**config.mk**
```make
export PLATFORM = asap7
export DESIGN_NAME = tics_timer
export DESIGN_NICKNAME = d
export VERILOG_FILES = /design/src/rtl/tics_pkg.sv /design/src/rtl/tics_prescaler.sv /design/src/rtl/tics_timer.sv
export SDC_FILE = /design/constraint.sdc
export NUM_CORES = 1
export LEC_CHECK = 0
export BUFFER_PORTS_ARGS = -buffer_cell BUFx3_ASAP7_75t_R
export CORE_MARGIN = 1.5
export CORE_UTILIZATION = 58
export CORNER = TC
export CTS_CLUSTER_DIAMETER = 10
export DETAILED_ROUTE_END_ITERATION = 10
export HOLD_SLACK_MARGIN = 2.0
export PLACE_DENSITY = 0.85
export SLEW_MARGIN = 25
export SYNTH_ARGS = -nofsm -noshare
export SYNTH_HDL_FRONTEND = slang
export SYNTH_HIERARCHICAL = 1
export SYNTH_MINIMUM_KEEP_SIZE = 0
export SYNTH_SLANG_ARGS = --single-unit
```
**constraint.sdc**
```tcl
# times in ps, capacitances in fF
create_clock -name clk -period 456 [get_ports clk]
set_input_delay 91.2 -clock clk [delete_from_list [all_inputs] [get_ports clk]]
set_output_delay 91.2 -clock clk [all_outputs]
set_load 2 [all_outputs]
```
**src/rtl/tics_pkg.sv**
```systemverilog
// Shared constants for the tics_timer block: mode encodings and default widths.
// The optional prescaler is enabled by defining TICS_TIMER_PRESCALE_EN.
package tics_pkg;

    localparam logic MODE_ONESHOT  = 1'b0;
    localparam logic MODE_PERIODIC = 1'b1;

    localparam int TICS_WIDTH_DEF = 8;
    localparam int TICS_PRE_W_DEF = 4;

    typedef enum logic [1:0] {
        CTL_LOAD  = 2'd0,
        CTL_STOP  = 2'd1,
        CTL_START = 2'd2,
        CTL_STEP  = 2'd3
    } ctl_e;

    // Resolve the per-cycle control action; lower enum value wins.
    function automatic ctl_e ctl_select(input logic load, input logic stop,
                                        input logic start, input logic running);
        ctl_e sel;
        if (load)                   sel = CTL_LOAD;
        else if (stop)              sel = CTL_STOP;
        else if (start && !running) sel = CTL_START;
        else                        sel = CTL_STEP;
        return sel;
    endfunction

endpackage

```
**src/rtl/tics_prescaler.sv**
```systemverilog
// Step-strobe divider for tics_timer: strobe fires once every div+1 enabled
// cycles, and the phase restarts from zero whenever clr is high.
module tics_prescaler #(
    parameter int PRE_W = 4
) (
    input  logic             clk,
    input  logic             rst,
    input  logic             clr,
    input  logic             en,
    input  logic [PRE_W-1:0] div,
    output logic             strobe
);

    logic [PRE_W-1:0] cnt_q, cnt_d;
    logic             at_end;

    assign at_end = (cnt_q == div);
    assign strobe = en && !clr && at_end;

    always_comb begin
        cnt_d = cnt_q;
        if (clr || !en)  cnt_d = '0;
        else if (at_end) cnt_d = '0;
        else             cnt_d = cnt_q + 1'b1;
    end

    always_ff @(posedge clk or posedge rst) begin
        if (rst) cnt_q <= '0;
        else     cnt_q <= cnt_d;
    end

endmodule

```
**src/rtl/tics_timer.sv**
```systemverilog
// Down-counting timer with reload, one-shot/periodic modes, registered tick
// pulse and a toggle flop. Define TICS_TIMER_PRESCALE_EN to enable prescaling.
module tics_timer
    import tics_pkg::*;
#(
    parameter int WIDTH = TICS_WIDTH_DEF,
    parameter int PRE_W = TICS_PRE_W_DEF
) (
    input  logic             clk,
    input  logic             rst,
    input  logic             load_i,
    input  logic [WIDTH-1:0] load_val_i,
    input  logic             start_i,
    input  logic             stop_i,
    input  logic             mode_i,
    input  logic [PRE_W-1:0] prescale_i,
    output logic [WIDTH-1:0] count_o,
    output logic             busy_o,
    output logic             tick_o,
    output logic             q_o,
    output logic             qn_o
);

    logic [WIDTH-1:0] count_q, count_d;
    logic [WIDTH-1:0] reload_q, reload_d;
    logic             run_q, run_d;
    logic             tick_q, tick_d;
    logic             tog_q, tog_d;
    logic             strobe;
    ctl_e             ctl;

`ifdef TICS_TIMER_PRESCALE_EN
    logic presc_clr;

    assign presc_clr = load_i || start_i || stop_i || !run_q;

    tics_prescaler #(.PRE_W(PRE_W)) u_presc (
        .clk    (clk),
        .rst    (rst),
        .clr    (presc_clr),
        .en     (run_q),
        .div    (prescale_i),
        .strobe (strobe)
    );
`else
    logic unused_prescale;

    assign unused_prescale = ^prescale_i;
    assign strobe          = 1'b1;
`endif

    assign ctl = ctl_select(load_i, stop_i, start_i, run_q);

    always_comb begin
        count_d  = count_q;
        reload_d = reload_q;
        run_d    = run_q;
        tick_d   = 1'b0;
        tog_d    = tog_q;
        case (ctl)
            CTL_LOAD: begin
                count_d  = load_val_i;
                reload_d = load_val_i;
                run_d    = 1'b0;
            end
            CTL_STOP:  run_d = 1'b0;
            CTL_START: run_d = 1'b1;
            default: begin
                if (run_q && strobe) begin
                    if (count_q != '0) begin
                        count_d = count_q - 1'b1;
                    end else begin
                        // Terminal step: pulse, toggle, then reload or park at zero.
                        tick_d = 1'b1;
                        tog_d  = ~tog_q;
                        if (mode_i == MODE_PERIODIC) count_d = reload_q;
                        else                         run_d   = 1'b0;
                    end
                end
            end
        endcase
    end

    always_ff @(posedge clk or posedge rst) begin
        if (rst) begin
            count_q  <= '0;
            reload_q <= '0;
            run_q    <= 1'b0;
            tick_q   <= 1'b0;
            tog_q    <= 1'b0;
        end else begin
            count_q  <= count_d;
            reload_q <= reload_d;
            run_q    <= run_d;
            tick_q   <= tick_d;
            tog_q    <= tog_d;
        end
    end

    assign count_o = count_q;
    assign busy_o  = run_q;
    assign tick_o  = tick_q;
    assign q_o     = tog_q;
    assign qn_o    = ~tog_q;

endmodule

```
======== Word-level counts from Yosys, hierarchy flattened ========
Index checks and enable logic that the tools add are counted.
cells by class
  add/sub/neg operators ................... 1
  multiply operators ...................... 0
  divide/modulo/power cells ............... 0
  order comparisons ....................... 0
  eq/ne operators ......................... 2
  shift-type cells ........................ 0
  multiplexer cells ....................... 14
  bitwise logic cells ..................... 4
  reduce and logical (&&, ||, !) cells .... 11
operator list
  cell                                                  number
  2-to-1 mux 8 bit                                      3
  one-hot mux 8 bit (2 select lines)                    1
  nonzero test 8 bit                                    1
  subtractor 8 x 1 -> 8 bit (second input constant)     1
  2-to-1 mux 1 bit                                      7
  AND reduction 3 bit                                   2
  2-to-1 mux 2 bit                                      2
  inverter 1 bit                                        4
  OR reduction 2 bit                                    2
  nonzero test 3 bit                                    1
  OR reduction 3 bit                                    1
  equality test 2 x 1 -> 1 bit (second input constant)  1
  equality test 2 bit (second input constant)           1
  zero test 2 bit                                       1
  one-hot mux 1 bit (2 select lines)                    1
  nonzero test 2 bit                                    1
  logical AND 1 bit                                     1
  zero test 1 bit                                       1
word-level totals
  register bits ........................... 19
  latch bits .............................. 0
  memory bits (writable) .................. 0
  memory bits (read-only) ................. 0
  logic and storage cells ................. 37
  memories ................................ 0

======== Longest topological paths before layout ========
Gate-level depths: netlist of the first run.
  depth after elaboration ................. 9
  gate-level depth with buffers ........... 6
  gate-level depth less buffers ........... 4

======== Least setup slack after synthesis of the first run ========
Ideal clock, no wire load.
  path kind ............................... register -> register
  start ................................... reg count_q[3], in the netlist count_o[3]
  end ..................................... reg count_q[1], in the netlist count_o[1]
  library setup time ...................... 19.1 ps
  data arrival time ....................... 233.5 ps
  required time ........................... 436.9 ps
  slack ................................... 203.4 ps
  stages on the path, launching flop included .. 6
  path buffers ............................ 1
  clock period less this slack ............ 252.6 ps
  path through ............................ DFFASRHQNx1 -> AND5x2 -> AO31x2 -> BUFx6f -> OA21x2 -> OA31x2
on the way
  word-level cells in the longest chain between the ends .. 4
  elaborated cells between the ends (all ways) .. 6
ends and longest elaborated chain
  what                                line              text
  start, declared                     tics_timer.sv:24  logic [WIDTH-1:0] count_q, count_d;
  start signal, assigned              tics_timer.sv:92  count_q <= count_d;
  nonzero test 8 bit *                tics_timer.sv:70  if (count_q != '0) begin
  2-to-1 mux 8 bit                    tics_timer.sv:70
  2-to-1 mux 8 bit                    tics_timer.sv:69  if (run_q && strobe) begin
  one-hot mux 8 bit (2 select lines)  tics_timer.sv:60  case (ctl)
Every way passes the cells marked *; elsewhere a longest branch is shown, timed or not. The select of a mux whose other input is x is not followed.
A chain may end at the register's enable or synchronous reset.

======== Worst setup path in the final report of the first run ========
  start ................................... reg count_q[0], in the netlist count_o[0]
  end ..................................... reg count_q[3], in the netlist count_o[3]
on the way
  word-level cells in the longest chain between the ends .. 4
  elaborated cells between the ends (all ways) .. 7
ends and longest elaborated chain
  what                                                             line
  subtractor 8 x 1 -> 8 bit or nonzero test 8 bit (tied branches)  tics_timer.sv:71, tics_timer.sv:70
  2-to-1 mux 8 bit                                                 tics_timer.sv:70
  2-to-1 mux 8 bit                                                 tics_timer.sv:69
  one-hot mux 8 bit (2 select lines)                               tics_timer.sv:60
Parallel ways exist; a longest one is shown, timed or not. The select of a mux whose other input is x is not followed.

==> key figures, run 1 <==
Clock tree
  • Post-CTS setup repair buffer count: 0
  • Clk slew on worst S/H paths: 35 ps
  • Number of H-tree branching levels: 1
  • CTS Sinks: 19
  • CTS tree: done
  • Total clock buffers created by CTS: 3
  • # resized after CTS: 0
  • Buffer cell driving the clock tree root: BUFx2_ASAP7_75t_R
  • Clock latency on the worst-skew pair: 48 ps
  • Longest Clk Path Bufs: 2
  • Hold buffer count at cts: 0

Die
  • Die Span X: 8.42 um
  • Starting density of the core: 0.614
  • Chip Height: 8.42 um
  • Die footprint: 70.8 um2
  • Top-Level Pins: 30
  • Area of the core: 27.7 um2
  • Number of rows in the core area: 19

Logic synthesis
  • Cell types occupying the most area after synthesis: DFFASRHQNx1_ASAP7_75t_R 42%, AOI211x1_ASAP7_75t_R 7.2%, OA21x2_ASAP7_75t_R 6.0%
  • Cell area after technology mapping: 17.0 um2
  • Gate Count Post-Synth: 112
  • Synth top cells by count: 20 x INVx1_ASAP7_75t_R, 19 x DFFASRHQNx1_ASAP7_75t_R, 10 x OA21x2_ASAP7_75t_R, 8 x AND3x1_ASAP7_75t_R, 7 x AOI211x1_ASAP7_75t_R
  • Portion of synthesized cell area occupied by the leading cell type: 0.423
  • Yosys synthesis warning count: 32
  • Mean instance size in the synthesized netlist: 0.152 um2
  • Dominant cell by count in the synthesized netlist: INVx1_ASAP7_75t_R
  • Synth async-reset ratio: 1.00
  • Seq cells post-synth: 19
  • Sequential share of the synthesized area: 0.423
  • Netlist cell types: 26
  • Most area-hungry cell type in the Yosys netlist: DFFASRHQNx1_ASAP7_75t_R
  • Most common flop cell mapped by yosys: DFFASRHQNx1_ASAP7_75t_R

Timing
  • Setup repair after global routing missed its margin: no
  • Min Tclk post-route: 282 ps
  • Post-route fraction of the period consumed by the critical path: 0.617
  • Final count of negative-setup-slack endpoints: 0
  • Final setup slack of the worst path: 174 ps
  • Worst slew margin: 0.518
  • Transition at the pin with the smallest max-transition slack: 154 ps
  • Final sum of negative setup slack: 0 ps
  • Hold Violations, Final: 0
  • Max Slew Vio Count: 0
  • Highest clock rate: 3.55 GHz
  • Max Clock Skew: 4.74 ps

Global routing
  • Wire length of the first global-routing pass: 490 um
  • Global-route usage over all layers: 0.0542
  • Largest net degree at the start of global routing: 20
  • Via count of the first global-routing pass: 1115
  • Gr ovfl total: 0

Route
  • Pre-Repair DR Iteration Count: 3
  • Number of nets with antenna violations after detailed routing: 0
  • Via count normalized by instance count: 5.89
  • Average routed wire per standard cell: 1.56 um
  • Iter 0 DRT Violations: 35
  • Drc violations: 0
  • Vias: 1137
  • Final wirelength: 302 um

Setup path
  • Worst path arrival time: 313 ps
  • Family of cells with the greatest summed delay on the critical path: simple AND/OR/NAND/NOR gates
  • Slowest-stage cell, CP: DFFASRHQNx1_ASAP7_75t_R
  • CP max FO: 12
  • Category of the critical setup timing path: reg -> reg
  • Worst reg2reg path depth: 4
  • Sum of buffers and inverters on the critical path: 0
  • Capturing element type of the critical path: flip-flop
  • Data required time of the worst path: 488 ps
  • Cells along the critical path: AND5x2 -> AO31x2 -> OR2x4 -> OA211x2
  • CP startpoint kind: flip-flop
  • Worst R2R Start: count_o[0]
  • Critical Path Max Stage Delay: 88 ps
  • Worst reg2reg path endpoint: count_o[3]
  • Setup slack of the worst register-to-register path: 174 ps

Place
  • Final HPWL DP: 245 um
  • Worst Setup Slack post-DPL: 161 ps
  • Final weighted congestion of routability-driven global placement: 0.480
  • Port Buffer Count: 25

Flow run
  • Maximum Capacitance Violations: 0

Min path
  • Class of the tightest hold or removal check: in -> reg
  • Cell depth of the worst min-delay path: 2
  • Worst Hold Launch: load_val_i[2]
  • Hold worst-path end: reload_q[2]

Pwr
  • Ratio of total power to cell area: 5140 nW/um2
  • Maximum vdd drop: 3.02 mV
  • Overall Power: 108 uW
  • Combinational cell fraction of total power: 0.249
  • Proportion of power drawn by the clock network: 0.295
  • Static Leak: 13.9 nW
  • Cell Int Power: 74.5 uW
  • Switching portion of total power: 0.311
  • Register share of total power: 0.456
  • Net Switching: 33.7 uW

Run status
  • Run status: finished clean

Layout
  • # diodes: 0
  • Final net count: 174
  • Share of post-route cells with drive strength above 1: 0.406
  • Layout area overhead: 23.6%
## logic make-up after synthesis
group	count (synthesis)	synth area share
buffers and inverters	25	0.0857
xor gates and xnor gates	5	0.0471
AOI/OAI and AO/OA	30	0.236
DFF	19	0.423
other	1	0.00257
and+or+nand+nor	32	0.206
## cells in the final DEF, fill, tap and decap left out, types with 2 or more instances in the layout
cell                     netlist  layout
AOI211x1_ASAP7_75t_R           7       7
BUFx3_ASAP7_75t_R              0      26
XNOR2x2_ASAP7_75t_R            5       5
OA211x2_ASAP7_75t_R            5       5
INVx1_ASAP7_75t_R             20      20
OR2x4_ASAP7_75t_R              2       2
TIEHIx1_ASAP7_75t_R            1      19
OA21x2_ASAP7_75t_R            10      10
AND3x1_ASAP7_75t_R             8       8
AO21x1_ASAP7_75t_R             2       2
DFFASRHQNx1_ASAP7_75t_R       19      19
NAND2x1_ASAP7_75t_R            6       6
NAND3x1_ASAP7_75t_R            4       4
BUFx2_ASAP7_75t_R              2       3
AO221x1_ASAP7_75t_R            2       2
OR2x2_ASAP7_75t_R              4       4
NOR2x1_ASAP7_75t_R             3       3
## worst register-to-register path, stage delays in order (launching register included)
cell and delay, ps:
DFFASRHQNx1_ASAP7_75t_R 88, AND5x2_ASAP7_75t_R 66, AO31x2_ASAP7_75t_R 51, OR2x4_ASAP7_75t_R 38, OA211x2_ASAP7_75t_R 25
## power groups by stage
stage	clock network, mW	registers, mW	logic, mW
global placement	0	0.0505	0.0265
finish	0.0319	0.0493	0.0269
floorplan	0	0.0495	0.0207
global route	0.0330	0.0497	0.0282
detailed placement	0	0.0507	0.0270
CTS	0.0320	0.0494	0.0271
## area by class of cell
cell class	count	area, um2
clock buffer	4	0.423
fill	144	6.68
inverter	20	0.875
multi-input combinational	67	8.31
sequential	19	7.20
tap	38	1.11
tie	19	0.831
timing repair buffer	26	2.27
## metrics by stage
stage | hold slack [ps] | util | instances | instance area [um2]
3_3_place_gp | 70.5 | 0.744 | 189 | 20.6
2_1_floorplan | 68.7 | - | 130 | 17.8
4_1_cts | 59.6 | 0.759 | 193 | 21.0
3_5_place_dp | 71.4 | 0.744 | 189 | 20.6
6_report | 58.7 | 0.759 | 193 | 21.0
5_1_grt | 57.2 | 0.759 | 193 | 21.0
## registers in the layout (all words and copies together), names as in the netlist
| name | flops |
|---|---|
| count_o | 8 |
| tick_o | 1 |
| q_o | 1 |
| busy_o | 1 |
| reload_q | 8 |
## worst max path at each step
stage          startpoint    endpoint  slack, ps  cells past startpoint
6_report       count_o[0]  count_o[3]        174                      4
5_1_grt        count_o[0]  count_o[3]        168                      4
4_1_cts        count_o[0]  count_o[3]        174                      4
3_5_place_dp       load_i  count_o[4]        161                      6
3_3_place_gp       load_i  count_o[4]        169                      6
2_1_floorplan  count_o[3]  count_o[1]        203                      5
## layer usage
layer | global-route usage | wire length, um | vias to the layer above
M3 | 0.117 | 156 | 54
M7 | 0 | 0 | -
M2 | 0.103 | 100 | 617
M4 | 0.0195 | 23 | 22
M5 | 0.0240 | 22 | 0
M6 | 0 | 0 | 0
M1 | - | - | 444
No activity file was read; power rests on OpenSTA's default activity.
==> run 2, diff against run 1 <==
--- a/config.mk
+++ b/config.mk
@@ -7,12 +7,12 @@
 export LEC_CHECK = 0
 export BUFFER_PORTS_ARGS = -buffer_cell BUFx3_ASAP7_75t_R
 export CORE_MARGIN = 1.5
-export CORE_UTILIZATION = 58
+export CORE_UTILIZATION = 54
 export CORNER = TC
 export CTS_CLUSTER_DIAMETER = 10
 export DETAILED_ROUTE_END_ITERATION = 10
 export HOLD_SLACK_MARGIN = 2.0
-export PLACE_DENSITY = 0.85
+export PLACE_DENSITY = 0.8
 export SLEW_MARGIN = 25
 export SYNTH_ARGS = -nofsm -noshare
 export SYNTH_HDL_FRONTEND = slang
==> constraint.sdc (replaced) <==
# times in ps, capacitances in fF
create_clock -name clk -period 260 [get_ports clk]
set_input_delay 52 -clock clk [delete_from_list [all_inputs] [get_ports clk]]
set_output_delay 52 -clock clk [all_outputs]
set_load 2 [all_outputs]
==> key figures, run 2 (synthesized netlist as in run 1, its figures left out) <==
Layout
  • Most frequent standard cell in the layout excluding fill and tap cells: BUFx3_ASAP7_75t_R (unchanged)
  • Layout area overhead: 28.8% (was 23.6%)
  • Final net count: 185 (was 174)
  • # diodes: 0 (unchanged)
  • Top library cells by usage in the layout, fill and taps aside: 37 x BUFx3_ASAP7_75t_R, 20 x INVx1_ASAP7_75t_R, 19 x DFFASRHQNx1_ASAP7_75t_R, 19 x TIEHIx1_ASAP7_75t_R, 10 x OA21x2_ASAP7_75t_R (was 26 x BUFx3_ASAP7_75t_R, 20 x INVx1_ASAP7_75t_R, 19 x DFFASRHQNx1_ASAP7_75t_R, 19 x TIEHIx1_ASAP7_75t_R, 10 x OA21x2_ASAP7_75t_R)
  • Share of post-route cells with drive strength above 1: 0.446 (was 0.406)

Clock tree
  • Post-CTS setup repair buffer count: 0 (unchanged)
  • Clock latency on the worst-skew pair: 46 ps (was 48 ps)
  • Hold buffer count at cts: 0 (unchanged)
  • Total clock buffers created by CTS: 3 (unchanged)
  • CTS tree: done (unchanged)
  • # resized after CTS: 0 (unchanged)
  • Longest Clk Path Bufs: 2 (unchanged)
  • CTS Sinks: 19 (unchanged)
  • Clk slew on worst S/H paths: 34 ps (was 35 ps)
  • Buffer cell driving the clock tree root: BUFx2_ASAP7_75t_R (unchanged)
  • Number of H-tree branching levels: 1 (unchanged)

Route
  • Average routed wire per standard cell: 1.54 um (was 1.56 um)
  • Vias: 1213 (was 1137)
  • Drc violations: 0 (unchanged)
  • Via count normalized by instance count: 5.89 (about the same)
  • Pre-Repair DR Iteration Count: 4 (was 3)
  • Final wirelength: 317 um (was 302 um)
  • Number of nets with antenna violations after detailed routing: 0 (unchanged)
  • Iter 0 DRT Violations: 66 (was 35)

Timing
  • Final sum of negative setup slack: 0 ps (unchanged)
  • Hold Violations, Final: 0 (unchanged)
  • Final setup slack of the worst path: 22.2 ps (was 174 ps)
  • Max Slew Vio Count: 0 (unchanged)
  • Transition at the pin with the smallest max-transition slack: 161 ps (was 154 ps)
  • Max Clock Skew: 4.82 ps (was 4.74 ps)
  • Worst slew margin: 0.496 (was 0.518)
  • Final count of negative-setup-slack endpoints: 0 (unchanged)
  • Setup repair after global routing missed its margin: no (unchanged)
  • Highest clock rate: 4.21 GHz (was 3.55 GHz)
  • Min Tclk post-route: 238 ps (was 282 ps)
  • Post-route fraction of the period consumed by the critical path: 0.915 (was 0.617)

Place
  • Worst Setup Slack post-DPL: 25.5 ps (was 161 ps)
  • Port Buffer Count: 25 (unchanged)
  • Final weighted congestion of routability-driven global placement: 0.524 (was 0.480)
  • Final HPWL DP: 255 um (was 245 um)

Die
  • Area of the core: 30.0 um2 (was 27.7 um2)
  • Starting density of the core: 0.567 (was 0.614)
  • Chip Height: 8.61 um (was 8.42 um)
  • Die footprint: 74.2 um2 (was 70.8 um2)
  • Top-Level Pins: 30 (unchanged)
  • Die Span X: 8.61 um (was 8.42 um)
  • Number of rows in the core area: 20 (was 19)

Global routing
  • Global-route usage over all layers: 0.0543 (was 0.0542)
  • Via count of the first global-routing pass: 1148 (was 1115)
  • Largest net degree at the start of global routing: 20 (unchanged)
  • Gr ovfl total: 0 (unchanged)
  • Wire length of the first global-routing pass: 530 um (was 490 um)

Setup path
  • Capturing element type of the critical path: flip-flop (unchanged)
  • Worst path arrival time: 267 ps (was 313 ps)
  • CP startpoint kind: flip-flop (unchanged)
  • Data required time of the worst path: 290 ps (was 488 ps)
  • CP max FO: 7 (was 12)
  • Category of the critical setup timing path: reg -> reg (unchanged)

Flow run
  • Maximum Capacitance Violations: 0 (unchanged)

Pwr
  • Static Leak: 14.9 nW (was 13.9 nW)
  • Overall Power: 182 uW (was 108 uW)
  • Ratio of total power to cell area: 8300 nW/um2 (was 5140 nW/um2)
  • Maximum vdd drop: 5.35 mV (was 3.02 mV)

Run status
  • Run status: finished clean (unchanged)

Min path
  • Class of the tightest hold or removal check: in -> reg (unchanged)
-- run 2: changes by cell type in the layout (fill, tap and decap cells not counted) --
cell / before / now
BUFx2_ASAP7_75t_R: 3 / 4
BUFx3_ASAP7_75t_R: 26 / 37
BUFx10_ASAP7_75t_R: 1 / 0
-- run 2: power by group --
part	internal (mW)	leakage, nW	switching, mW	total (mW)
logic	0.0296	11.2	0.0274	0.0570
registers	0.0779	3.46	0.00491	0.0828
clock network	0.0157	0.273	0.0263	0.0421
-- run 2: final cells by class --
class	instances	area (um2)
clock buffers	4	0.292
repair buffers	37	3.24
fillers	158	8.12
inverters	20	0.875
well taps	40	1.17
tie cells	19	0.831
flip-flops and latches	19	7.20
multi-input cells	67	8.31
-- run 2: path summary, 6_finish.rpt --
check,start,endpoint,slack (ps),cells after the start
max,count_o[2],q_o,22,5
min reg2reg,reload_q[2],reload_q[2],69,2
max in group asynchronous,rst,count_o[1],190,2
max reg2reg,count_o[2],q_o,22,5
min in group asynchronous,rst,reload_q[4],37,2
min,load_val_i[5],reload_q[5],22,2
-- run 2: critical path, stage by stage, from the launching register on --
cell	delay (ps)
DFFASRHQNx1_ASAP7_75t_R	68
AND5x2_ASAP7_75t_R	42
BUFx3_ASAP7_75t_R	29
AND2x2_ASAP7_75t_R	29
AND3x4_ASAP7_75t_R	30
XNOR2x2_ASAP7_75t_R	23
-- run 2: through the flow --
step	hold WS (ps)	instances	cell area [um2]	util
2_1_floorplan	61.9	130	17.8	-
3_3_place_gp	70.7	202	21.6	0.720
3_5_place_dp	71.7	202	21.6	0.720
4_1_cts	21.8	206	21.9	0.730
5_1_grt	19.0	206	21.9	0.730
6_report	21.6	206	21.9	0.730
-- run 2: layer usage --
layer / wire length [um] / vias up / GRT usage / share of wire
M7: 0 / - / 0 / 0
M6: 0 / 0 / 0 / 0
M5: 16 / 0 / 0.0214 / 0.050
M4: 26 / 22 / 0.0206 / 0.082
M3: 167 / 69 / 0.116 / 0.53
M2: 107 / 656 / 0.106 / 0.34
M1: - / 466 / - / -
==> run 3, diff against run 2 <==
--- a/config.mk
+++ b/config.mk
@@ -12,7 +12,7 @@
 export CTS_CLUSTER_DIAMETER = 10
 export DETAILED_ROUTE_END_ITERATION = 10
 export HOLD_SLACK_MARGIN = 2.0
-export PLACE_DENSITY = 0.8
+export PLACE_DENSITY_LB_ADDON = 0.2
 export SLEW_MARGIN = 25
 export SYNTH_ARGS = -nofsm -noshare
 export SYNTH_HDL_FRONTEND = slang
==> key figures, run 3 (synthesized netlist as in run 1, its figures left out) <==
Run status
  • Run status: finished clean (unchanged)

Global routing
  • Largest net degree at the start of global routing: 20 (unchanged)
  • Global-route usage over all layers: 0.0555 (was 0.0543)
  • Wire length of the first global-routing pass: 535 um (was 530 um)
  • Gr ovfl total: 0 (unchanged)
  • Via count of the first global-routing pass: 1158 (was 1148)

Timing
  • Max Clock Skew: 3.66 ps (was 4.82 ps)
  • Highest clock rate: 4.11 GHz (was 4.21 GHz)
  • Min Tclk post-route: 243 ps (was 238 ps)
  • Final count of negative-setup-slack endpoints: 0 (unchanged)
  • Final sum of negative setup slack: 0 ps (unchanged)
  • Setup repair after global routing missed its margin: no (unchanged)
  • Final setup slack of the worst path: 16.8 ps (was 22.2 ps)
  • Hold Violations, Final: 0 (unchanged)
  • Max Slew Vio Count: 0 (unchanged)
  • Transition at the pin with the smallest max-transition slack: 160 ps (was 161 ps)
  • Worst slew margin: 0.500 (was 0.496)
  • Post-route fraction of the period consumed by the critical path: 0.935 (was 0.915)

Pwr
  • Maximum vdd drop: 4.39 mV (was 5.35 mV)
  • Static Leak: 14.7 nW (was 14.9 nW)
  • Ratio of total power to cell area: 8350 nW/um2 (was 8300 nW/um2)
  • Combinational cell fraction of total power: 0.307 (was 0.313)
  • Cell Int Power: 122 uW (was 123 uW)
  • Register share of total power: 0.459 (was 0.455)
  • Proportion of power drawn by the clock network: 0.234 (was 0.231)
  • Switching portion of total power: 0.326 (was 0.323)
  • Net Switching: 59.2 uW (was 58.7 uW)

Die
  • Starting density of the core: 0.567 (unchanged)
  • Number of rows in the core area: 20 (unchanged)
  • Die Span X: 8.61 um (unchanged)
  • Area of the core: 30.0 um2 (unchanged)
  • Die footprint: 74.2 um2 (unchanged)
  • Chip Height: 8.61 um (unchanged)
  • Top-Level Pins: 30 (unchanged)

Setup path
  • Worst reg2reg path endpoint: q_o (unchanged)
  • Worst reg2reg path depth: 5 (unchanged)
  • Capturing element type of the critical path: flip-flop (unchanged)
  • Setup slack of the worst register-to-register path: 17 ps (was 22 ps)
  • CP max FO: 7 (unchanged)
  • Data required time of the worst path: 291 ps (was 290 ps)
  • Worst path arrival time: 274 ps (was 267 ps)
  • Category of the critical setup timing path: reg -> reg (unchanged)
  • Worst R2R Start: count_o[0] (was count_o[2])
  • CP startpoint kind: flip-flop (unchanged)

Min path
  • Cell depth of the worst min-delay path: 2 (unchanged)
  • Worst Hold Launch: load_val_i[2] (was load_val_i[5])
  • Hold worst-path end: reload_q[2] (was reload_q[5])
  • Class of the tightest hold or removal check: in -> reg (unchanged)

Clock tree
  • Buffer cell driving the clock tree root: BUFx2_ASAP7_75t_R (unchanged)
  • Longest Clk Path Bufs: 2 (unchanged)
  • Total clock buffers created by CTS: 3 (unchanged)
  • Clock latency on the worst-skew pair: 46 ps (about the same)
  • Number of H-tree branching levels: 1 (unchanged)
  • Hold buffer count at cts: 0 (unchanged)
  • CTS Sinks: 19 (unchanged)
  • # resized after CTS: 0 (unchanged)
  • CTS tree: done (unchanged)
  • Clk slew on worst S/H paths: 33 ps (was 34 ps)
  • Post-CTS setup repair buffer count: 0 (unchanged)

Layout
  • Final net count: 183 (was 185)
  • Share of post-route cells with drive strength above 1: 0.439 (was 0.446)
  • # diodes: 0 (unchanged)
  • Layout area overhead: 27.8% (was 28.8%)
  • Top library cells by usage in the layout, fill and taps aside: 35 x BUFx3_ASAP7_75t_R, 20 x INVx1_ASAP7_75t_R, 19 x DFFASRHQNx1_ASAP7_75t_R, 19 x TIEHIx1_ASAP7_75t_R, 10 x OA21x2_ASAP7_75t_R (was 37 x BUFx3_ASAP7_75t_R, 20 x INVx1_ASAP7_75t_R, 19 x DFFASRHQNx1_ASAP7_75t_R, 19 x TIEHIx1_ASAP7_75t_R, 10 x OA21x2_ASAP7_75t_R)
  • Filler Cells Inserted: 165 (was 158)
  • Most frequent standard cell in the layout excluding fill and tap cells: BUFx3_ASAP7_75t_R (unchanged)

Route
  • Pre-Repair DR Iteration Count: 3 (was 4)
  • Final wirelength: 324 um (was 317 um)
  • Via count normalized by instance count: 5.85 (was 5.89)
  • Drc violations: 0 (unchanged)
  • Vias: 1193 (was 1213)
  • Average routed wire per standard cell: 1.59 um (was 1.54 um)
  • Number of nets with antenna violations after detailed routing: 0 (unchanged)
  • Iter 0 DRT Violations: 10 (was 66)

Place
  • Worst Setup Slack post-DPL: 23.1 ps (was 25.5 ps)
  • Final weighted congestion of routability-driven global placement: 0.488 (was 0.524)
  • Final HPWL DP: 262 um (was 255 um)
  • Port Buffer Count: 25 (unchanged)

Flow run
  • Maximum Capacitance Violations: 0 (unchanged)
-- run 3: power by group through the flow --
stage	Sequential, mW	Clock [mW]	Combinational (mW)
after floorplan	0.0869	0	0.0363
after global placement	0.0853	0	0.0549
after global routing	0.0837	0.0453	0.0582
final	0.0833	0.0426	0.0557
after detailed placement	0.0857	0	0.0557
after CTS	0.0834	0.0430	0.0559
-- run 3: worst max-delay path, stage by stage (launching register included) --
cell                     delay (ps)
DFFASRHQNx1_ASAP7_75t_R          70
AND5x2_ASAP7_75t_R               47
BUFx3_ASAP7_75t_R                29
AND2x2_ASAP7_75t_R               29
AND3x4_ASAP7_75t_R               30
XNOR2x2_ASAP7_75t_R              23
-- run 3: layout make-up --
class | count | area [um2] | area share
tie | 19 | 0.831 | 0.0382
clock buffer | 4 | 0.292 | 0.0134
tap | 40 | 1.17 | 0.0537
multi-input combinational | 67 | 8.31 | 0.382
sequential | 19 | 7.20 | 0.331
inverter | 20 | 0.875 | 0.0402
timing repair buffer | 35 | 3.06 | 0.141
-- run 3: per-layer routing --
layer | vias to the layer above | GRT usage | routed length (um)
M2 | 639 | 0.107 | 115
M7 | - | 0 | 0
M5 | 0 | 0.0286 | 19
M1 | 462 | - | -
M3 | 70 | 0.117 | 166
M6 | 0 | 0 | 0
M4 | 22 | 0.0178 | 23
-- run 3: per-stage QoR --
stage	cells	area (um2)	util	hold slack [ps]	total power, mW
5_1_grt	204	21.7	0.724	19.0	0.187
6_report	204	21.7	0.724	21.9	0.182
3_5_place_dp	200	21.4	0.714	71.3	0.141
2_1_floorplan	130	17.8	-	61.9	0.123
3_3_place_gp	200	21.4	0.714	70.2	0.140
4_1_cts	204	21.7	0.724	21.4	0.182
-- run 3: worst max path at each step --
stage               slack, ps          to       start
floorplan                   7  count_o[1]  count_o[3]
global route               13         q_o  count_o[4]
global placement           25         q_o  count_o[0]
finish                     17         q_o  count_o[0]
detailed placement         23         q_o  count_o[4]
CTS                        18         q_o  count_o[4]
